`src/rtl/read_buffer.sv`:
```
// read_buffer: read-side cache-line buffer on the CCI interface.
// Serves 32-bit word hits from the last fetched line, issues one tagged
// line read at a time on a miss, and supports full-line direct reads.
module read_buffer #(
  parameter int ADDR_LMT    = 20,
  parameter int MDATA       = 14,
  parameter int CACHE_WIDTH = 512,
  parameter int DATA_WIDTH  = 32
) (
  input  logic                   clk,
  input  logic                   rst,
  output logic [ADDR_LMT-1:0]    rd_req_addr,
  output logic [MDATA-1:0]       rd_req_mdata,
  output logic                   rd_req_en,
  input  logic                   rd_req_almostfull,
  input  logic                   rd_rsp_valid,
  input  logic [MDATA-1:0]       rd_rsp_mdata,
  input  logic [CACHE_WIDTH-1:0] rd_rsp_data,
  input  logic                   start,
  input  logic                   rd_en,
  input  logic [ADDR_LMT+3:0]    rd_addr,
  input  logic                   rd_direct,
  input  logic                   rd_flush,
  output logic                   rd_ready,
  output logic                   rd_valid,
  output logic [CACHE_WIDTH-1:0] rd_data
);

  typedef enum logic [1:0] {
    S_IDLE  = 2'd0,
    S_READY = 2'd1,
    S_REQ   = 2'd2,
    S_WAIT  = 2'd3
  } state_t;

  state_t state, state_next;

  // Held line and its bookkeeping
  logic [CACHE_WIDTH-1:0] line_q;
  logic [ADDR_LMT-1:0]    line_tag;
  logic                   line_valid;
  logic                   flush_seen;

  // Pending miss context
  logic [ADDR_LMT-1:0]    miss_line;
  logic [3:0]             miss_off;
  logic                   miss_direct;

  // Request tagging
  logic [MDATA-1:0]       tag_cnt;
  logic [MDATA-1:0]       out_tag;

  logic [ADDR_LMT-1:0]    req_line;
  logic [3:0]             req_off;
  logic                   hit;
  logic                   take_miss;
  logic                   issue;
  logic                   rsp_hit;
  logic [DATA_WIDTH-1:0]  hit_word;
  logic [DATA_WIDTH-1:0]  rsp_word;

  assign req_line = rd_addr[ADDR_LMT+3:4];
  assign req_off  = rd_addr[3:0];
  assign hit_word = line_q[req_off*DATA_WIDTH +: DATA_WIDTH];
  assign rsp_word = rd_rsp_data[miss_off*DATA_WIDTH +: DATA_WIDTH];

  // Event decode; a flush in the same cycle as a read forces a miss
  always_comb begin
    hit       = 1'b0;
    take_miss = 1'b0;
    issue     = 1'b0;
    rsp_hit   = 1'b0;
    if (state == S_READY && rd_en) begin
      hit       = !rd_direct && !rd_flush && line_valid && (req_line == line_tag);
      take_miss = !hit;
    end
    if (state == S_REQ)
      issue = !rd_req_almostfull;
    if (state == S_WAIT)
      rsp_hit = rd_rsp_valid && (rd_rsp_mdata == out_tag);
  end

  // Next-state logic
  always_comb begin
    state_next = state;
    case (state)
      S_IDLE:  if (start)     state_next = S_READY;
      S_READY: if (take_miss) state_next = S_REQ;
      S_REQ:   if (issue)     state_next = S_WAIT;
      S_WAIT:  if (rsp_hit)   state_next = S_READY;
      default:                state_next = S_IDLE;
    endcase
  end

  // State register
  always_ff @(posedge clk) begin
    if (rst) state <= S_IDLE;
    else     state <= state_next;
  end

  // Registered outputs, line holder and miss tracking
  always_ff @(posedge clk) begin
    if (rst) begin
      rd_req_addr  <= '0;
      rd_req_mdata <= '0;
      rd_req_en    <= 1'b0;
      rd_ready     <= 1'b0;
      rd_valid     <= 1'b0;
      rd_data      <= '0;
      line_q       <= '0;
      line_tag     <= '0;
      line_valid   <= 1'b0;
      flush_seen   <= 1'b0;
      miss_line    <= '0;
      miss_off     <= '0;
      miss_direct  <= 1'b0;
      tag_cnt      <= '0;
      out_tag      <= '0;
    end else begin
      rd_valid  <= 1'b0;
      rd_req_en <= 1'b0;
      rd_ready  <= (state_next == S_READY);

      if (state == S_IDLE && start)
        line_valid <= 1'b0;

      if (hit) begin
        rd_valid <= 1'b1;
        rd_data  <= {{(CACHE_WIDTH-DATA_WIDTH){1'b0}}, hit_word};
      end

      if (take_miss) begin
        miss_line   <= req_line;
        miss_off    <= req_off;
        miss_direct <= rd_direct;
      end

      if (issue) begin
        rd_req_en    <= 1'b1;
        rd_req_addr  <= miss_line;
        rd_req_mdata <= tag_cnt;
        out_tag      <= tag_cnt;
        tag_cnt      <= tag_cnt + 1'b1;
        flush_seen   <= 1'b0;
      end

      if (state == S_WAIT && rd_flush)
        flush_seen <= 1'b1;

      if (rsp_hit) begin
        rd_valid <= 1'b1;
        if (miss_direct) begin
          rd_data <= rd_rsp_data;
        end else begin
          rd_data    <= {{(CACHE_WIDTH-DATA_WIDTH){1'b0}}, rsp_word};
          line_q     <= rd_rsp_data;
          line_tag   <= miss_line;
          line_valid <= !(flush_seen || rd_flush);
        end
      end

      // Flush overrides any fill or restart in the same cycle
      if (rd_flush)
        line_valid <= 1'b0;
    end
  end

endmodule

```
`config.mk`:
```
export PLATFORM = asap7
export DESIGN_NAME = read_buffer
export DESIGN_NICKNAME = d
export VERILOG_FILES = /design/src/rtl/read_buffer.sv
export SDC_FILE = /design/constraint.sdc
export NUM_CORES = 2
export LEC_CHECK = 0
export BUFFER_PORTS_ARGS = -buffer_cell BUFx2_ASAP7_75t_R
export CAP_MARGIN = 20
export CELL_PAD_IN_SITES_DETAIL_PLACEMENT = 0
export CELL_PAD_IN_SITES_GLOBAL_PLACEMENT = 1
export CORE_MARGIN = 0.75
export CORE_UTILIZATION = 45
export CORNER = BC
export DETAILED_ROUTE_END_ITERATION = 10
export PLACE_DENSITY_LB_ADDON = 0.12
export SLEW_MARGIN = 20
export SYNTH_ARGS = -nofsm -noshare
export SYNTH_HDL_FRONTEND = slang
export SYNTH_SLANG_ARGS = --single-unit
```
`constraint.sdc`:
```
# times in ps, capacitances in fF
create_clock -name clk -period 290 [get_ports clk]
set_input_delay 29 -clock clk [delete_from_list [all_inputs] [get_ports clk]]
set_output_delay 29 -clock clk [all_outputs]
set_load 2 [all_outputs]
```
Word-level counts from Yosys, hierarchy flattened
Cells that the tools add are included.
{ "op_classes": {"mux": 20, "addsub": 1, "n_reduce_logical": 18, "n_shift": 2, "eq_ne": 6, "n_bitwise": 1} }
{ "op_table": {"columns": ["cell", "count"], "rows": [
  ["two-way mux 512 bit", 3],
  ["indexed part select 512 x 10 -> 32 bit", 2],
  ["equality test 20 bit", 1],
  ["adder 14 x 1 -> 14 bit (second input constant)", 1],
  ["equality test 14 bit", 1],
  ["two-way mux 1 bit", 12],
  ["two-way mux 2 bit", 4],
  ["case mux 2 bit (4 select lines)", 1],
  ["logical AND 1 bit", 7],
  ["logical NOT 1 bit", 5],
  ["equality test 2 x 1 -> 1 bit (second input constant)", 2],
  ["equality test 2 bit (second input constant)", 2],
  ["nonzero test 2 bit", 2],
  ["logical NOT 2 bit", 1],
  ["AND reduction 2 bit", 1],
  ["OR reduction 2 bit", 1],
  ["logical OR 1 bit", 1],
  ["NOT 1 bit", 1]
]} }
{ "totals": {"out_inout_bits": 549, "reg_bits": 1124, "wordCells": 63, "inputBits": 558} }

Depth between registers and ports, before layout
{ "depth": {"depth_word": 9, "mapped_depth": 10} }

Worst setup path after synthesis
OpenSTA, ideal clock, no wires.
{ "synth_path": {"kind": "register to register", "start": "register out_tag[0]", "end": "register rd_data[10]", "t_required_ps": 274.8, "stages_incl_launch_ff": 10, "period_less_slack_ps": 253.1, "slack_ps": 36.9, "arrival_ps": 237.9, "path_cell_list": "DFFHQNx1 -> AND2x2 -> OR4x1 -> OR5x1 -> OA33x2 -> BUFx3 -> BUFx6f -> BUFx4f -> NAND2x1 -> OA211x2"} }
{ "synth_between": {"elab_chain_cells": 4} }
{ "synth_lines": {"columns": ["element", "line_no", "text"], "rows": [
  ["start: declaration", "51", "logic [MDATA-1:0] out_tag;"],
  ["start signal: assignment", "142", "out_tag <= tag_cnt;"],
  ["equality test 14 bit (*)", "80", "rsp_hit = rd_rsp_valid && (rd_rsp_mdata == out_tag);"],
  ["logical AND 1 bit (*)", "80", null],
  ["two-way mux 1 bit (*)", "79", "if (state == S_WAIT)"],
  ["two-way mux 512 bit or nonzero test 2 bit (tied branches)", null, null],
  ["end signal: assignment", "129", "rd_data <= {{(CACHE_WIDTH-DATA_WIDTH){1'b0}}, hit_word};"],
  ["end signal: assignment", "153", "rd_data <= rd_rsp_data;"],
  ["end signal: assignment", "155", "rd_data <= {{(CACHE_WIDTH-DATA_WIDTH){1'b0}}, rsp_word};"],
  ["end: declaration", "26", "output logic [CACHE_WIDTH-1:0] rd_data"]
]} }
Every way passes the cells marked *; elsewhere a longest branch is shown, timed or not.
A chain may end at the register's enable or synchronous reset.

Worst setup path after layout
{ "layout_path": {"start": "register out_tag[8]", "end": "register line_q[365]"} }
{ "layout_between": {"elab_chain_cells": 4} }
{ "layout_lines": {"columns": ["element", "line_no", "text"], "rows": [
  ["equality test 14 bit", "80", null],
  ["logical AND 1 bit", "80", null],
  ["two-way mux 1 bit", "79", null],
  ["AND reduction 2 bit (no line)", null, null],
  ["end signal: assignment", "156", "line_q <= rd_rsp_data;"],
  ["end: declaration", "39", "logic [CACHE_WIDTH-1:0] line_q;"]
]} }
Every way passes these cells.

==> results_dict.tcl <==
set metrics [dict create \
    status "complete, but fails checks" \
    violations "setup timing" \
    gr-total-overflow 0 \
    synthTopCellsByCount "DFFHQNx1, AND2x2, OA211x2" \
    required_ps 357 \
    path_max_fanout 18 \
    final_core_util_pct 58.1 \
    worst_slew_pin_slew_ps 177 \
    synth_seq_cells 1124 \
    fin_ws_ps -16.2 \
    worst_r2r_path_depth 9 \
    core_um2 1850 \
    crit_path_end "line_q[365]" \
    htree_levels 2 \
    wl_per_cell_um 3.84 \
    syn_inst 6764 \
    io_buffers 1106 \
    min_path_type "input pin to flip-flop" \
    yosys_warnings 1 \
    grt_max_degree 73 \
    num_rows 159 \
    routabilityCongestion 0.684 \
    cp.arrival_ps 373 \
    power.leakage_nw 779 \
    worstSetupPathType "flip-flop to flip-flop" \
    multi_input_comb_area_um2 429 \
    synth_area_leaders "DFFHQNx1, OA211x2, AND2x2" \
    syn_area_um2 840 \
    startpoint_type "flip-flop" \
    grt.total_usage_pct 21.3 \
    slew_viol_final 0 \
    ys_async_sr_fraction_pct 0 \
    period_minus_slack_ps 306 \
    r2r_slack_ps -16 \
    finalHoldViolCount 0 \
    dr.pass1.iters 5 \
    vias 80200 \
    clock_sinks 1124 \
    synth_nets 7322 \
    grt_pass1_vias 67700 \
    r2r_end "line_q[365]" \
    grt_first_pass_wirelength_mm 49.4 \
    end_kind "flip-flop" \
    skew_ps 11.7 \
    dieArea_um2 2000 \
    nFillCells 10100 \
    cts.clk_slew.worst_paths_ps 15 \
    critPathLaunch "out_tag[8]" \
    drive_above_1_share_pct 64.3 \
    synth_top_area_share_pct 39.0 \
    wirelength_mm 37.5 \
    drt-initial-drc-count 2204 \
    syn_to_final_growth_pct 28.3 \
    clk_latency_ps 84 \
    period_share_pct 106 \
    register_area_um2 328 \
    max_freq_mhz 3270 \
    dp_hpwl_mm 25.2 \
    final_nets 9859 \
    tns_ps -3328 \
    cts_tree "done" \
    die_x_um 44.7 \
    root_buffer "BUFx16f" \
    synth.distinct_cells 32 \
    fp.dieH_um 44.7 \
    ys_seq_area_share_pct 39.0 \
    diodes 0 \
    clockBufferDepth 3 \
    drcViolationCount 0 \
    syn_area_per_cell_um2 0.124 \
    r2r-start "out_tag[8]" \
    stdcell_count 9741 \
    rsz0062_at_grt "true" \
    drv_cap 0 \
    ant_nets 0 \
    dp.cells 7945 \
    yosys.area.top_type "DFFHQNx1" \
    powerDensity_nw_per_um2 12600 \
    ir_drop_mv 10.7 \
    io_pins 1107 \
    start_util_pct 45.3 \
    numCtsBuffers 60 \
    synth.most_common_cell "DFFHQNx1" \
    slew_headroom_pct 44.7 \
    dominantRegCellSynth "DFFHQNx1" \
    setup_violations 559 \
    via_per_inst 8.23 \
]
==> registers in the layout, summed over array words and instances (netlist names), 4 cells and up <==
name	flops
line_q	512
line_tag	20
miss_line	20
miss_off	4
out_tag	14
rd_data	512
rd_req_addr	20
tag_cnt	14
==> layout make-up <==
class | count | share of cell area [%]
tap | 398 | 1.08
multi-input combinational | 4216 | 39.8
clock inverter | 9 | 0.0608
inverter | 841 | 3.42
timing repair buffer | 3058 | 22.3
clock buffer | 95 | 2.94
sequential | 1124 | 30.4
==> layout by cell type, fill, tap and decap left out, drive strengths merged, types with 22 or more instances in the layout <==
master | netlist | layout
NAND2 | 875 | 876
OAI21 | 128 | 128
AO21 | 87 | 87
AND5 | 35 | 35
OAI22 | 33 | 33
OA211 | 942 | 942
OA33 | 65 | 65
BUF | 584 | 3153
AOI211 | 65 | 65
XOR2 | 22 | 22
OR2 | 198 | 198
DFFHQN | 1124 | 1124
AND2 | 1103 | 1103
OA21 | 483 | 483
INV | 841 | 850
AO221 | 99 | 99
==> power breakdown <==
group / switching (mW) / total, mW / internal [mW]
logic: 1.22 / 2.22 / 1.01
clock network: 2.24 / 5.49 / 3.25
registers: 0.0160 / 5.88 / 5.87
==> per-stage QoR <==
| stage | setup WS, ps | cell area [µm²] | power (mW) | hold WS (ps) |
|---|---|---|---|---|
| after floorplan | 36.9 | 840 | 7.05 | 24.8 |
| after global placement | -1.09 | 917 | 7.70 | 40.3 |
| after detailed placement | -1.43 | 917 | 7.69 | 40.3 |
| after CTS | -1.02 | 1070 | 13.5 | -23.1 |
| after global routing | -11.2 | 1080 | 13.7 | 0.203 |
| final | -16.2 | 1080 | 13.6 | 2.33 |
==> how the worst min path moves through the flow <==
| stage | start | end | depth (start not counted) |
|---|---|---|---|
| after floorplan | rd_flush | line_valid | 1 |
| after global placement | tag_cnt[11] | tag_cnt[11] | 1 |
| after detailed placement | tag_cnt[11] | tag_cnt[11] | 1 |
| after CTS | start | rd_ready | 4 |
| after global routing | rd_rsp_data[234] | line_q[234] | 4 |
| final | rd_rsp_data[357] | line_q[357] | 4 |
==> cell families after synthesis <==
| logic type | share of synthesized area (%) |
|---|---|
| flops | 39.0 |
| compound gates | 26.4 |
| buf+inv | 10.0 |
| xor+xnor | 0.635 |
| simple gates | 23.9 |
==> worst max-delay path, cell delays in order, from the launching register on <==
cell and delay [ps]:
DFFHQNx1 43, XNOR2x1 20, AO221x1 23, OR5x1 43, OR4x2 44, BUFx6f 21
BUFx12f 20, BUFx12f 20, NAND2x1 11, OA211x2 20
==> metal layers <==
metal	wire length, µm	up-vias	GRT usage (%)
M7	41	-	0.174
M6	35	12	0.123
M5	2170	48	7.23
M4	6410	1387	11.8
M3	16900	7802	40.8
M2	11900	43400	44.9
M1	-	27500	-
==> repair_timing <==
action | 4_1_cts | 5_1_grt
pin swaps | 1 | 12
cloned | 0 | 12
hold buffers | 1611 | 57
setup buffers | 2 | 11
endpoints found under the setup margin | 179 | 552
endpoints found under the hold margin | 1034 | 57
resized for setup | 1 | 75
Note: power is estimated with default switching activity, not from simulation.
